## config.mk

```make
export PLATFORM = asap7
export DESIGN_NAME = uart_io_ctrl
export DESIGN_NICKNAME = d
export VERILOG_FILES = /design/src/rtl/uart_io_ctrl.sv
export SDC_FILE = /design/constraint.sdc
export NUM_CORES = 1
export LEC_CHECK = 0
export BUFFER_PORTS_ARGS = -buffer_cell BUFx4_ASAP7_75t_R
export CAP_MARGIN = 20
export CORE_UTILIZATION = 55
export CORNER = TC
export DETAILED_ROUTE_END_ITERATION = 6
export GPL_ROUTABILITY_DRIVEN = 0
export PLACE_DENSITY = 0.77
export SYNTH_ARGS = -nofsm -noshare
export SYNTH_HDL_FRONTEND = slang
export SYNTH_SLANG_ARGS = --single-unit
```

## constraint.sdc

```tcl
# times in ps, capacitances in fF
create_clock -name clk -period 470 [get_ports clk]
set_clock_uncertainty 10 [all_clocks]
set_input_delay 23.5 -clock clk [delete_from_list [all_inputs] [get_ports clk]]
set_output_delay 23.5 -clock clk [all_outputs]
set_load 10 [all_outputs]
```

## src/rtl/uart_io_ctrl.sv

```systemverilog
`default_nettype none
// ============================================================================
// Module      : uart_io_ctrl
// Description : Memory-mapped UART controller between the CPU memory stage
//               and the UART. Stores to the TX data address are queued and
//               drained to the transmitter through a ready/valid handshake;
//               bytes from the receiver are queued and returned to loads.
//               The pipeline is stalled only for a store into a full TX
//               queue.
// Ports       : clk          - rising-edge clock
//               reset        - asynchronous active-high reset
//               Address      - memory-stage byte address
//               MemRead      - load strobe
//               MemWrite     - store strobe
//               WriteData    - store data (low byte)
//               ReadData     - load result for UART addresses, else 0
//               Stall        - current store has not been accepted
//               DataIn       - byte to UART transmitter
//               DataInValid  - DataIn is valid
//               DataInReady  - transmitter accepts DataIn
//               DataOut      - byte from UART receiver
//               DataOutValid - DataOut is valid
//               DataOutReady - controller accepts DataOut
// Address map : 0x80000000 R  bit0 = TX queue not full
//               0x80000004 R  bit0 = RX queue not empty
//               0x80000008 W  push WriteData into TX queue
//               0x8000000C R  bits[7:0] = RX head, pops RX queue
//               0x80000010 R  bits[7:0] = tx_count, bits[15:8] = rx_count
// Revision    : 1.0 - initial release
// ============================================================================
module uart_io_ctrl #(
  parameter int DEPTH = 8
) (
  input  logic        clk,
  input  logic        reset,
  input  logic [31:0] Address,
  input  logic        MemRead,
  input  logic        MemWrite,
  input  logic [7:0]  WriteData,
  output logic [31:0] ReadData,
  output logic        Stall,
  output logic [7:0]  DataIn,
  output logic        DataInValid,
  input  logic        DataInReady,
  input  logic [7:0]  DataOut,
  input  logic        DataOutValid,
  output logic        DataOutReady
);

  localparam int c_aw = $clog2(DEPTH);
  localparam int c_cw = c_aw + 1;

  localparam logic [c_cw-1:0] c_full    = DEPTH[c_cw-1:0];
  localparam logic [c_cw-1:0] c_cnt_one = {{(c_cw-1){1'b0}}, 1'b1};
  localparam logic [c_aw-1:0] c_ptr_one = {{(c_aw-1){1'b0}}, 1'b1};

  localparam logic [31:0] c_addr_tx_stat = 32'h8000_0000;
  localparam logic [31:0] c_addr_rx_stat = 32'h8000_0004;
  localparam logic [31:0] c_addr_tx_data = 32'h8000_0008;
  localparam logic [31:0] c_addr_rx_data = 32'h8000_000C;
  localparam logic [31:0] c_addr_counts  = 32'h8000_0010;

  // Queue storage and bookkeeping
  logic [7:0]      r_tx_mem [DEPTH];
  logic [c_aw-1:0] r_tx_wp;
  logic [c_aw-1:0] r_tx_rp;
  logic [c_cw-1:0] r_tx_cnt;

  logic [7:0]      r_rx_mem [DEPTH];
  logic [c_aw-1:0] r_rx_wp;
  logic [c_aw-1:0] r_rx_rp;
  logic [c_cw-1:0] r_rx_cnt;

  // Internal handshake terms are kept free of the reset net; only the
  // outputs are masked while reset is held so nothing leaks to the pipeline
  // or the UART during reset.
  logic w_tx_full;
  logic w_tx_nempty;
  logic w_rx_full;
  logic w_rx_nempty;
  logic w_tx_wr_sel;
  logic w_stall;
  logic w_tx_push;
  logic w_tx_pop;
  logic w_rx_push;
  logic w_rx_pop;
  logic [7:0] w_tx_cnt8;
  logic [7:0] w_rx_cnt8;
  logic [31:0] w_rdata;

  assign w_tx_full   = (r_tx_cnt == c_full);
  assign w_tx_nempty = (r_tx_cnt != '0);
  assign w_rx_full   = (r_rx_cnt == c_full);
  assign w_rx_nempty = (r_rx_cnt != '0);

  // Only the write strobe decodes the TX data address, so a simultaneous
  // load to the same address cannot pop or corrupt the RX queue.
  assign w_tx_wr_sel = MemWrite && (Address == c_addr_tx_data);

  // Stall uses the registered count: a UART pop in the same cycle does not
  // let a store into a full queue through until the following cycle.
  assign w_stall   = w_tx_wr_sel && w_tx_full;
  assign w_tx_push = w_tx_wr_sel && !w_stall;
  assign w_tx_pop  = w_tx_nempty && DataInReady;

  assign w_rx_push = DataOutValid && !w_rx_full;
  assign w_rx_pop  = MemRead && (Address == c_addr_rx_data) && w_rx_nempty;

  // Outputs
  assign Stall        = w_stall && !reset;
  assign DataInValid  = w_tx_nempty && !reset;
  assign DataIn       = DataInValid ? r_tx_mem[r_tx_rp] : 8'h00;
  assign DataOutReady = !w_rx_full && !reset;

  // TX queue bookkeeping
  always_ff @(posedge clk or posedge reset) begin
    if (reset) begin
      r_tx_wp  <= '0;
      r_tx_rp  <= '0;
      r_tx_cnt <= '0;
    end else begin
      if (w_tx_push) r_tx_wp <= r_tx_wp + c_ptr_one;
      if (w_tx_pop)  r_tx_rp <= r_tx_rp + c_ptr_one;
      case ({w_tx_push, w_tx_pop})
        2'b10:   r_tx_cnt <= r_tx_cnt + c_cnt_one;
        2'b01:   r_tx_cnt <= r_tx_cnt - c_cnt_one;
        default: r_tx_cnt <= r_tx_cnt;
      endcase
    end
  end

  // RX queue bookkeeping
  always_ff @(posedge clk or posedge reset) begin
    if (reset) begin
      r_rx_wp  <= '0;
      r_rx_rp  <= '0;
      r_rx_cnt <= '0;
    end else begin
      if (w_rx_push) r_rx_wp <= r_rx_wp + c_ptr_one;
      if (w_rx_pop)  r_rx_rp <= r_rx_rp + c_ptr_one;
      case ({w_rx_push, w_rx_pop})
        2'b10:   r_rx_cnt <= r_rx_cnt + c_cnt_one;
        2'b01:   r_rx_cnt <= r_rx_cnt - c_cnt_one;
        default: r_rx_cnt <= r_rx_cnt;
      endcase
    end
  end

  // Queue contents need no reset; the counts alone define what is valid.
  always_ff @(posedge clk) begin
    if (w_tx_push) r_tx_mem[r_tx_wp] <= WriteData;
  end

  always_ff @(posedge clk) begin
    if (w_rx_push) r_rx_mem[r_rx_wp] <= DataOut;
  end

  // Load path
  assign w_tx_cnt8 = 8'(r_tx_cnt);
  assign w_rx_cnt8 = 8'(r_rx_cnt);

  always_comb begin
    w_rdata = 32'h0000_0000;
    if (MemRead && !reset) begin
      case (Address)
        c_addr_tx_stat: w_rdata[0] = !w_tx_full;
        c_addr_rx_stat: w_rdata[0] = w_rx_nempty;
        c_addr_rx_data: if (w_rx_nempty) w_rdata[7:0] = r_rx_mem[r_rx_rp];
        c_addr_counts:  w_rdata[15:0] = {w_rx_cnt8, w_tx_cnt8};
        default:        w_rdata = 32'h0000_0000;
      endcase
    end
  end

  assign ReadData = w_rdata;

endmodule
`default_nettype wire

```

[Word level (Yosys, flattened, before mapping)]
Memory sizes are Yosys's and may differ from the RTL's.
Index checks and enable logic that the tools add are counted.
Widths: inputs -> output; s select.
Operators by class
  muxes and demuxes: 12
  add/sub/neg operators: 8
  bitwise gates (word level): 0
  order comparisons: 0
  divide/modulo/power cells: 0
  multiply operators: 0
  reduce and logical (&&, ||, !) cells: 19
  shift-type cells: 0
  eq/ne operators: 11
Operator list (number)
  $eq 32x32->1 const B: 5
  $mux 8: 2
  $pmux 4 s2: 2
  $pmux 7 s2: 1
  $add 3x1->3 const B: 4
  $mux 12: 1
  $logic_and 1x1->1: 11
  $add 4x1->4 const B: 2
  $eq 4x4->1 const B: 2
  $reduce_bool 4->1: 2
  $sub 4x1->4 const B: 2
  $eq 2x1->1 const B: 2
  $eq 2x2->1 const B: 2
  $logic_not 1->1: 4
  $mux 1: 4
  $mux 4: 1
  $pmux 1 s4: 1
  $reduce_bool 2->1: 2
Storage, ports and cells
  input bits: 54
  memories: 2
  RAM bits: 128
  latch bits: 0
  bits in read-only memories: 0
  logic and storage cells: 58
  register bits after elaboration: 20
Memories
  r_rx_mem: depth 8, width 8, rd ports 1, clocked after Yosys merged registers in 0, wr ports 1, line 69  | logic [7:0] r_rx_mem [DEPTH];
  r_tx_mem: depth 8, width 8, rd ports 1, clocked after Yosys merged registers in 0, wr ports 1, line 64  | logic [7:0] r_tx_mem [DEPTH];

[Longest topological paths before layout]
Gate-level depths: netlist of run 1.
  word-level depth: 7
  depth in mapped cells: 12

[Worst setup path before layout of run 1]
Ideal clock, no wire load.
  path kind: reg-to-reg
  start: reg r_tx_cnt[2]
  end: reg r_tx_cnt[1]
  cell stages (with the launch flop): 12
  arrival time: 366.3 ps
  data required time: 437.8 ps
  setup slack: 71.5 ps
  library setup time: 22.2 ps
  path through: DFFASRHQNx1 NAND3x1 NOR2x1 NOR2x1 BUFx2 NAND2x1 AND2x2 FAx1 INVx1 OR3x1 AO21x1 AND4x1
Between the ends
  longest elaborated chain between the ends: 6
  elaborated cells on any way between the ends: 10
  classes of those cells: eq/ne: 3; mux: 1; reduce/logical: 6
Ends and longest elaborated chain
  from (decl): line 67  | logic [c_cw-1:0] r_tx_cnt;
  from (signal assigned): line 125  | 2'b10: r_tx_cnt <= r_tx_cnt + c_cnt_one;
  from (signal assigned): line 126  | 2'b01: r_tx_cnt <= r_tx_cnt - c_cnt_one;
  from (signal assigned): line 127  | default: r_tx_cnt <= r_tx_cnt;
  $eq 4x4->1: line 91  | assign w_tx_full = (r_tx_cnt == c_full);
  $logic_and 1x1->1: line 102  | assign w_stall = w_tx_wr_sel && w_tx_full;
  $logic_not 1->1: line 103  | assign w_tx_push = w_tx_wr_sel && !w_stall;
  $logic_and 1x1->1: line 103
  $eq 2x1->1 / $eq 2x2->1 (equally long branches): line 124  | case ({w_tx_push, w_tx_pop})
  $pmux 4 s2 / $reduce_bool 2->1 (equally long branches)
Parallel ways exist; a longest one is shown, timed or not.
A chain may end at the register's enable or synchronous reset.

[Worst setup path after layout of run 1]
  start: reg r_tx_rp[0]
  end: out DataIn[2]
Between the ends
  longest elaborated chain between the ends: 2
Ends and longest elaborated chain
  from (decl): line 66  | logic [c_aw-1:0] r_tx_rp;
  from (signal assigned): line 123  | if (w_tx_pop) r_tx_rp <= r_tx_rp + c_ptr_one;
  $mem_v2 8x8
  $mux 8: line 112  | assign DataIn = DataInValid ? r_tx_mem[r_tx_rp] : 8'h00;
  to (decl): line 42  | output logic [7:0] DataIn,
No other way between the ends.

==> results of run 1 <==
==> registers in the layout, summed over array words and instances (netlist names) <==
signal / count
r_tx_cnt: 4
r_rx_wp: 3
r_rx_rp: 3
r_tx_rp: 3
r_tx_wp: 3
r_rx_cnt: 4
r_rx_mem: 64
r_tx_mem: 64
==> where the power goes <==
part / internal [W] / switching [W]
sequential: 0.000543 / 0.0000907
clock: 0.000231 / 0.000180
combinational: 0.000314 / 0.000296
total: 0.00109 / 0.000567
==> metal layers <==
metal	wire length [um]	up-vias
M6	0	0
M2	860	4638
M5	95	0
M3	1190	522
M7	0	-
M4	221	93
M1	-	3400
==> logic make-up after synthesis <==
group,count (synthesis),share of synthesized area (%)
compound gates,227,20.5
flops,148,38.8
fa+ha+maj,2,0.353
buf+inv,212,10.3
other cells,2,0.0756
simple gates,344,28.3
xor+xnor,12,1.68
==> layout make-up <==
type / count / area share [%]
Sequential cell: 148 / 33.8
Inverter: 126 / 4.15
Clock buffer: 20 / 3.52
Clock inverter: 12 / 1.84
Tap cell: 106 / 2.33
Timing Repair Buffer: 125 / 8.79
Multi-Input combinational cell: 585 / 44.2
Tie cell: 40 / 1.32
==> worst max-delay path: stages (launching register included) <==
cell                     delay (ps)
DFFASRHQNx1_ASAP7_75t_R          61
BUFx3_ASAP7_75t_R                69
NAND2x1_ASAP7_75t_R              16
OA211x2_ASAP7_75t_R              43
OR3x1_ASAP7_75t_R                34
AND3x1_ASAP7_75t_R               20
BUFx4_ASAP7_75t_R                35
==> synth_stat cells (all sizes together) <==
cell type	number	area share, %
TIELO	1	0.038
OR3	42	3.2
AO21	58	4.4
INV	126	4.8
AO31	1	0.20
OA21	87	7.7
AND2	9	0.68
XNOR2	12	1.7
OAI21	7	0.71
NAND2	88	6.7
AND4	10	0.88
AO221	1	0.13
OR4	91	8.0
AOI21	3	0.30
AO32	3	0.30
OA211	67	6.8
TIEHI	1	0.038
AND5	7	1.0
DFFASRHQN	20	6.6
NAND3	2	0.28
DFFHQN	128	32
BUF	86	5.5
OR2	7	0.53
NOR3	4	0.55
FA	2	0.35
OR5	7	0.71
NOR2	57	4.3
AND3	20	1.5
==> metrics by stage <==
stage / instance area, sq um / worst slack, ps / util (%) / hold WS (ps)
floorplan: 117 / 71.5 / - / 21.7
global placement: 123 / 91.4 / 59.4 / 46.0
detailed placement: 123 / 87.5 / 59.4 / 47.0
CTS: 133 / 63.7 / 64.0 / 0.0633
global route: 133 / 48.5 / 64.1 / 0.157
finish: 133 / 60.9 / 64.1 / 2.28
==> final timing paths <==
check	depth (start not counted)	slack [ps]	endpoint	start
min in group asynchronous	6	16	r_rx_rp[1]$_DFFE_PP0P_	reset
worst min-delay path	4	2	r_rx_mem[5][3]$_DFFE_PP_	DataOut[3]
worst min register to register	2	56	r_rx_mem[3][5]$_DFFE_PP_	r_rx_mem[3][5]$_DFFE_PP_
worst max register to register	8	86	r_rx_cnt[1]$_DFFE_PP0P_	r_rx_cnt[3]$_DFFE_PP0P_
worst max-delay path	6	61	DataIn[2]	r_tx_rp[0]$_DFFE_PP0P_
max in group asynchronous	6	406	r_tx_wp[1]$_DFFE_PP0P_	reset
==> summary by stage, run 1 <==
CTS
Clock tree synthesis inserted a total of 17 buffers. TritonCTS built the clock tree. After clock tree synthesis, the repair step resized 0 gates.

The longest clock path from root to sink contains 2 buffers. For this design, the CTS-stage hold fixing added 34 buffers. In this run the clock root is driven by a BUFx4_ASAP7_75t_R. The H-tree was split into 4 levels. The clock transition at the register clock pins on the worst setup and hold paths after CTS is ~19 ps.

The post-CTS setup-driven buffer insertion count is 0. The clock latency on the worst-skew pair is between 80 and 90 ps. Counting every sink on the clock net gives around 150.

Routing
The detailed-router iteration count before antenna repair is 4. The routed via count divided by cell count is between 7 and 8. Dividing the detail-routed wire length by the instance count gives between 2 and 2.5 um. The routed layout has just under 9000 vias.

The total wire length is between 2 and 2.5 mm. In the routed design, unresolved DRC markers number 0. Once detail routing completed, the nets flagged for antenna violations numbered 0.

In this run, the number of DRC markers left after iteration 0 of detailed routing was approximately 200.

Logic synthesis
Each instance of the synthesized netlist takes up on average 0.122 sq um. The yosys synthesis warning count is 1. Counting flops and latches in the post-synthesis netlist gives 148. The count of distinct cell types in the synthesized netlist is 31. The synthesized netlist occupies a cell area of roughly 120 sq um. The sequential-to-total area share from yosys stat is roughly two fifths. Synthesis produced 947 cells.

Pwr
Power spread over the standard cell area amounts to roughly 12000 mW/mm^2. The maximum vdd drop is between 0.005 and 0.006 V. The post-layout total power is 0.00166 W. For this design the static power due to leakage is between 100 and 150 nW.

Layout
The antenna diode instance count is 0. The final layout net count is around 1100. In the final layout, the share of cells above drive strength 1 is 32.3%. The sequential cells in the finished layout cover a total of ~45 sq um. The top cell types in the final layout, fill and taps aside, are DFFHQNx1_ASAP7_75t_R, INVx1_ASAP7_75t_R, OR4x1_ASAP7_75t_R, NAND2x1_ASAP7_75t_R, OA21x2_ASAP7_75t_R. The final instance count without filler cells is between 1000 and 1500.

Relative to the synthesized area, the layout overhead comes to 14.8%. After filler insertion, the fill cell instance count of the layout stands at approximately 1100. The area of the multi-input gates is ~60 sq um. The library cell used most frequently in the layout, excluding fill and tap cells, is DFFHQNx1_ASAP7_75t_R.

Global route
The largest net degree at the start of global routing is between 60 and 70. For this run, the total global-route usage over all layers was measured as about a tenth. The M4 usage is roughly 2.6%. After global routing the overflow that remains totals 0. The via count of the first global-routing pass is 7837. The M3 track utilization from global routing is 22.7%. The global-route wire length before repair is approximately 3.7 mm. The M2 usage in global routing is approximately a quarter. The global routing stage identified its most utilized layer as M2.

Die
The core region is 207 sq um. The top-level port count is 97. The die outline area is 272 sq um. The die is between 15 and 20 um tall. The number of core rows is 53. Once the floorplan was initialized, standard cells occupied between 50 and 60% of the core. The width of the die is roughly 17 um.

Critical path
The arrival time reported for the critical path endpoint is 376 ps. The maximum fanout along the worst path is between 40 and 50. The critical path is of the reg -> out type. The data required time at the worst endpoint is between 400 and 500 ps. The worst setup path is launched from a flop. The type of element capturing the critical path is an output pin.

Placed design
Input and output buffers added on the ports amount to 76. The post-DP HPWL is around 1.6 mm. The total instance count after detailed placement is roughly 1100.

STA
Based on the critical path, the design can be clocked at up to 2440 MHz. Setup violations remaining at the end of the flow were counted as 0. The setup TNS is 0 ps. The final-report hold violation count is 0. The count of final max-slew check failures was 0. Of the available clock period, the critical path in the final layout requires 87.1%. The minimum period implied by the final worst setup slack is just over 400 ps. The tightest slew margin relative to the limit is between 40% and 50%.

The slew at the pin closest to its max-slew limit is 162 ps. Setup repair after global routing left no endpoint under its margin.

Outcome
The flow ran to the end, and the final reports show no timing, DRC or antenna violations.

Job
The total of max-cap violations is 0.

Worst hold path
In this run the worst hold path is classified as in -> reg.
(Power assumes the default switching activity.)
==> run 2: changes to the inputs <==
==> constraint.sdc (replaced) <==
# times in ps, capacitances in fF
create_clock -name clk -period 530 [get_ports clk]
set_clock_uncertainty 10 [all_clocks]
set_input_delay 26.5 -clock clk [delete_from_list [all_inputs] [get_ports clk]]
set_output_delay 26.5 -clock clk [all_outputs]
set_load 10 [all_outputs]
==> summary by stage, run 2 (same netlist as run 1, synthesis figures left out) <==
Layout
The area of the multi-input gates is approximately 60 sq um. Leaving out fill and tap cells, the most frequent cell in the layout is DFFHQNx1_ASAP7_75t_R. In the final layout, the share of cells above drive strength 1 is 31.5%. In the final layout, the registers with the most flip-flops are r_rx_mem (64), r_tx_mem (64). The area taken by flip-flops and latches is 44.9 sq um. The cell area after layout is around 130 sq um. At the end of the flow, the number of nets in the layout was 1087. After filler insertion, the fill cell instance count of the layout stands at 1080. The antenna diode instance count is 0. Compared with the post-synthesis result, the final layout area differs by 14.5%. In the layout the commonest cells are DFFHQNx1_ASAP7_75t_R, INVx1_ASAP7_75t_R, OR4x1_ASAP7_75t_R, NAND2x1_ASAP7_75t_R, OA21x2_ASAP7_75t_R. The utilization of the core after routing is a little under two thirds.

Global route
For this run, global-route usage on M4 was measured as ~2.4%. In the global route stage, M2 resource usage came out at about a quarter. The via count of the first global-routing pass came to 7725.

For this run the aggregate overflow at the end of global routing stands at 0. The first global-routing pass estimated ~3.7 mm of wire. M2 is the most crowded layer.

The M3 track utilization from global routing is approximately 22%. Global routing used between 10% and 20% of the available tracks across all layers. The largest net degree at the start of global routing is between 60 and 70.

CTS
The number of H-tree levels is 4. The clock net in this run drives a total of between 100 and 150 sinks. The clock transition at the register clock pins on the worst setup and hold paths after CTS is 18 ps. The cell at the root of the clock tree is BUFx4_ASAP7_75t_R.

The clock passes through at most 2 buffers. TritonCTS built the clock tree. In this run the post-CTS setup repair buffer count came out at 0. The post-cts gate resize count is 0. TritonCTS created 17 clock buffers. The clock latency on the worst-skew pair is between 80 and 90 ps. The number of buffers inserted for hold repair after clock tree synthesis is 28.

STA
The final-report hold violation count is 0. The tightest slew margin relative to the limit is a little over a third. Setup repair after global routing left no endpoint under its margin.

The minimum period implied by the final worst setup slack is around 450 ps. At the pin with the least slew margin, the transition time is ~200 ps. The maximum operating frequency is between 2000 and 2500 MHz. The setup TNS is 0 ps.

The share of the cycle needed by the critical path after routing is between 80 and 90%. The count of final max-slew check failures is 0. The count of final setup violators is 0.

Outcome
The flow ran to the end, and the final reports show no timing, DRC or antenna violations.

Pwr
The analysis attributes to cell leakage a power of around 120 nW. The maximum vdd drop is 0.00391 V. Dividing total power by cell area gives a power density of 11200 mW/mm^2. Overall power consumption after layout is estimated at 0.00148 W.

Job
Across the run, the number of max-cap violations was 0.

Die
During I/O placement, the number of pins put on the boundary was between 90 and 100. Measured along the y axis, the die boundary spans 16.5 um. Measured along the x axis, the die boundary spans roughly 17 um. In this run the standard cell core region covers 207 sq um.

Once the floorplan was initialized, standard cells occupied a little under three fifths of the core. The number of core rows is 53. The die outline area is roughly 270 sq um.

Critical path
The data required time at the worst endpoint is ~490 ps. The startpoint identified for the worst register-to-register timing path is r_tx_cnt[0]$_DFFE_PP0P_. The logic depth of the worst register-to-register path is 10. At the worst endpoint, the arrival time is approximately 420 ps. The setup check on the worst reg-to-reg path leaves a slack of 95 ps.

The worst register-to-register path ends at r_tx_cnt[1]$_DFFE_PP0P_. The critical path is of the reg -> out type. STA classifies the critical path endpoint as an output pin. The maximum fanout along the worst path is 52. STA classifies the critical path startpoint as a flop.

Routing
The total wire length is 2.35 mm. The number of vias after detailed routing is ~8600. The detailed-router iteration count before antenna repair is 4. The remaining antenna violation count after routing is 0. Dividing the detail-routed via count by the number of cells gives ~7.5. After detailed routing, the average wire length per cell comes to between 2 and 2.5 um. The detailed router finished its first iteration with ~220 violations. The detailed-route DRC error count is 0.

Placed design
The post-DP HPWL is about 1.5 mm. Summing all placed instances gives a cell area of ~120 sq um. The quantity of I/O buffers inserted on ports is 76.

Worst hold path
The worst hold path terminates at r_rx_mem[1][1]$_DFFE_PP_. The count of cells along the worst hold path is 4. The kind of path behind the tightest hold check is in -> reg.

The worst hold path begins at DataOut[1].
[run 2: cell types whose count changed in the layout (fill, tap and decap cells not counted), sizes merged]
cell / previous run / this run
BUF: 145 / 134
CKINVDC: 5 / 6
INV: 133 / 131
[run 2: how the worst max path moves through the flow]
stage	endpoint	from	slack, ps
finish	DataIn[2]	r_tx_rp[0]$_DFFE_PP0P_	76
global route	DataIn[2]	r_tx_rp[0]$_DFFE_PP0P_	62
CTS	DataIn[2]	r_tx_rp[0]$_DFFE_PP0P_	79
detailed placement	r_tx_cnt[1]$_DFFE_PP0P_	Address[4]	95
global placement	r_tx_cnt[1]$_DFFE_PP0P_	Address[4]	103
floorplan	r_tx_cnt[1]$_DFFE_PP0P_	r_tx_cnt[2]$_DFFE_PP0P_	131
[run 2: layout make-up]
class,instances,area share [%]
clock buffer,21,3.86
clock inverter,11,1.93
inverter,126,4.16
multi-input combinational,585,44.4
sequential,148,33.9
tap,106,2.33
tie,40,1.32
timing repair buffer,113,8.12
[run 2: per-stage QoR]
stage,hold slack (ps),instances,setup WS [ps]
2_1_floorplan,24.7,985,131
3_3_place_gp,55.5,1090,103
3_5_place_dp,55.3,1090,94.6
4_1_cts,3.60,1150,78.5
5_1_grt,0.319,1150,61.7
6_report,3.13,1150,76.2
[run 2: worst max-delay path, stage by stage (launching register included)]
cell	delay, ps
DFFASRHQNx1_ASAP7_75t_R	116
BUFx6f_ASAP7_75t_R	59
NAND2x1_ASAP7_75t_R	15
OA211x2_ASAP7_75t_R	41
OR3x1_ASAP7_75t_R	32
AND3x1_ASAP7_75t_R	19
BUFx4_ASAP7_75t_R	35
[run 2: metal layers]
metal / wire (um) / vias up
M2: 863 / 4598
M3: 1180 / 518
M4: 214 / 98
M5: 85 / 0
M6: 0 / 0
M1: - / 3376
M7: 0 / -
[run 2: report_power, final]
part / internal (W) / total [W] / leakage [nW] / switching, W
Combinational: 0.000275 / 0.000531 / 73.8 / 0.000256
Clock: 0.000223 / 0.000382 / 9.68 / 0.000159
Sequential: 0.000482 / 0.000568 / 32.0 / 0.0000856
Total: 0.000980 / 0.00148 / 116 / 0.000500
==> run 3: changes to the inputs <==
--- a/config.mk
+++ b/config.mk
@@ -7,11 +7,12 @@
 export LEC_CHECK = 0
 export BUFFER_PORTS_ARGS = -buffer_cell BUFx4_ASAP7_75t_R
 export CAP_MARGIN = 20
-export CORE_UTILIZATION = 55
+export CORE_ASPECT_RATIO = 0.8
+export CORE_UTILIZATION = 54
 export CORNER = TC
 export DETAILED_ROUTE_END_ITERATION = 6
 export GPL_ROUTABILITY_DRIVEN = 0
-export PLACE_DENSITY = 0.77
+export PLACE_DENSITY = 0.75
 export SYNTH_ARGS = -nofsm -noshare
 export SYNTH_HDL_FRONTEND = slang
 export SYNTH_SLANG_ARGS = --single-unit
==> constraint.sdc (replaced) <==
# times in ps, capacitances in fF
create_clock -name clk -period 410 [get_ports clk]
set_clock_uncertainty 10 [all_clocks]
set_input_delay 20.5 -clock clk [delete_from_list [all_inputs] [get_ports clk]]
set_output_delay 20.5 -clock clk [all_outputs]
set_load 10 [all_outputs]
==> summary by stage, run 3 (same netlist as run 1, synthesis figures left out) <==
Outcome
The run finished with clean final reports.

Layout
The final instance count without filler cells is roughly 1200. The number of antenna diodes in the final layout is 0. The area growth from synthesis to layout is 16.3%. The final layout net count is about 1100. In the final layout, the registers with the most flip-flops are r_rx_mem (64), r_tx_mem (64). Of the cells placed in the final design, the portion with a size suffix greater than 1 is about a third. Leaving out fill and tap cells, the most frequent cell in the layout is DFFHQNx1_ASAP7_75t_R.

Leaving out fill and tap cells, the most frequent cells in the layout are DFFHQNx1_ASAP7_75t_R, INVx1_ASAP7_75t_R, OR4x1_ASAP7_75t_R, NAND2x1_ASAP7_75t_R, OA21x2_ASAP7_75t_R.

Routing
The detailed router placed between 8000 and 9000 vias in this run. The remaining antenna violation count after routing is 0. The pre-antenna-repair detailed-routing pass consisted of 4 iterations.

The average routed wire per standard cell is approximately 2.2 um. Using the TritonRoute via totals, the vias-per-cell ratio works out to roughly 7.6. The violation count after the first detailed-routing iteration is ~250. The total wire length is about 2.5 mm. After detailed routing, the number of remaining DRC violations is 0.

Die
For this design the top-level I/O count stands at 97. The region available for standard cell placement spans roughly 210 sq um. The initial cell density of the core is 54.7%.

The width of the die is around 18 um. In this run the core area contains 48 standard-cell rows. The die outline area is ~280 sq um. Measured along the y axis, the die boundary spans between 15 and 20 um.

STA
Setup repair after global routing left no endpoint under its margin. After layout, the worst path uses 96.9% of the clock period. The count of final max-slew check failures was 0. The setup TNS is 0 ps. The tightest slew margin relative to the limit is 48.2%. For the pin with the worst max-slew slack, the measured transition is about 170 ps. The final-report hold violation count is 0.

Setup violations remaining at the end of the flow were counted as 0. Counting I/O delays and the setup requirement, the final critical path takes 397 ps. The maximum operating frequency is about 2500 MHz.

Critical path
The maximum single-stage delay on the critical path is 56 ps. The worst setup path is of the reg -> out kind. STA classifies the critical path startpoint as a flop. The setup check on the worst reg-to-reg path leaves a slack of roughly 32 ps. The type of element capturing the critical path is an output pin.

The slowest stage cell on the critical path is DFFASRHQNx1_ASAP7_75t_R. The dominant delay contributor by cell family on the critical path is buffers and inverters. The critical path contains buffers and inverters numbering 2 combined. In this run the worst path has a maximum fanout of 60. Data on the critical path arrives at its endpoint at between 300 and 400 ps. The critical path goes through BUFx8 > NAND2x1 > OA211x2 > OR3x1 > AO32x1 > BUFx4.

The data required time at the worst endpoint is between 300 and 400 ps.

Global route
The remaining global-route overflow is 0. The largest net degree at the start of global routing is 67. Global routing consumed, over all layers together, 11.0% of the routing resources. The global-route wire length before repair is roughly 3.9 mm. The via count of the first global-routing pass came to between 7000 and 8000.

Pwr
The maximum vdd drop is around 0.0069 V. The switching share of power is around a third. The internal portion of the total power is 0.00134 W. In this run, the clock network consumes approximately a quarter of the power. The total net switching power is between 0.0006 and 0.0007 W.

Summed over all cells, the static leakage comes to around 120 nW. The power density over the cells is between 10000 and 15000 mW/mm^2. Sequential cells burn between 30% and 40% of the power. The power share of the combinational group is a little under two fifths.

Placed design
During placement, the flow inserted port buffers numbering 76. After legalization and detailed placement, the total HPWL measured approximately 1.7 mm. The total instance count after detailed placement is around 1100.

CTS
The clock transition at the register clock pins on the worst setup and hold paths after CTS is 15 ps. The H-tree was split into 4 levels. The TritonCTS sink count is ~150. TritonCTS built the clock tree. The maximum buffer depth of the clock tree is 2.

TritonCTS created 17 clock buffers. The clock latency on the worst-skew pair is ~84 ps. Clock tree synthesis selected as its root buffer the cell BUFx4_ASAP7_75t_R.

Job
The total of max-cap violations is 0.

Worst hold path
The worst hold path belongs to the class in -> reg.
==> run 3: through the flow <==
| stage | hold slack [ps] | util (%) | cell area, sq um | worst slack [ps] | total power, W |
|---|---|---|---|---|---|
| floorplan | 18.7 | - | 117 | 11.5 | 0.00135 |
| global route | 0.254 | 63.6 | 135 | 4.73 | 0.00203 |
| finish | 3.57 | 63.6 | 135 | 12.7 | 0.00197 |
| detailed placement | 34.4 | 58.5 | 124 | 32.9 | 0.00144 |
| CTS | 0.236 | 63.5 | 134 | 14.2 | 0.00197 |
| global placement | 34.4 | 58.5 | 124 | 37.4 | 0.00144 |
==> run 3: worst register-to-register path, stage delays in order (launching register included) <==
cell                     delay, ps
DFFASRHQNx1_ASAP7_75t_R         87
NAND3x1_ASAP7_75t_R             32
NOR2x1_ASAP7_75t_R              27
NOR2x1_ASAP7_75t_R              21
NAND2x1_ASAP7_75t_R             18
AND2x2_ASAP7_75t_R              27
FAx1_ASAP7_75t_R                55
INVx1_ASAP7_75t_R               18
OR3x1_ASAP7_75t_R               19
AO21x1_ASAP7_75t_R              15
AND4x1_ASAP7_75t_R              30
==> run 3: final timing paths <==
| check | start | end | cells after the start |
|---|---|---|---|
| setup / recovery | r_rx_rp[1]$_DFFE_PP0P_ | ReadData[2] | 6 |
| hold / removal | DataInReady | r_tx_cnt[3]$_DFFE_PP0P_ | 5 |
| setup reg to reg | r_tx_cnt[0]$_DFFE_PP0P_ | r_tx_cnt[1]$_DFFE_PP0P_ | 10 |
| hold reg to reg | r_rx_mem[7][0]$_DFFE_PP_ | r_rx_mem[7][0]$_DFFE_PP_ | 2 |
| max in group asynchronous | reset | r_tx_wp[2]$_DFFE_PP0P_ | 6 |
| min in group asynchronous | reset | r_tx_cnt[0]$_DFFE_PP0P_ | 6 |
==> run 3: area by class of cell <==
type | instances | area (sq um)
clock inverter | 4 | 0.350
multi-input combinational | 585 | 58.8
tap | 96 | 2.80
inverter | 126 | 5.53
clock buffer | 28 | 6.56
tie | 40 | 1.75
sequential | 148 | 44.9
timing repair buffer | 151 | 13.8
fill | 1117 | 76.9
==> run 3: power groups by stage <==
stage / Sequential, W / Combinational [W] / Clock (W)
after floorplan: 0.000720 / 0.000627 / 0
after global placement: 0.000737 / 0.000702 / 0
after detailed placement: 0.000737 / 0.000705 / 0
after CTS: 0.000725 / 0.000720 / 0.000525
after global routing: 0.000731 / 0.000757 / 0.000538
final: 0.000725 / 0.000726 / 0.000521
==> run 3: timing repair <==
item,in CTS,in global routing
hold endpoints to repair,155,6
gates resized for setup,1,1
hold buffers,46,5
endpoints found under the setup margin,7,1
setup buffers,1,0
==> run 3: layer usage <==
metal	up-vias	global-route usage, %	routed length, um
M4	61	4.32	391
M2	4752	28.4	1000
M3	717	18.8	1100
M1	3452	-	-
M6	0	0	0
M7	-	0	0
M5	0	2.57	51
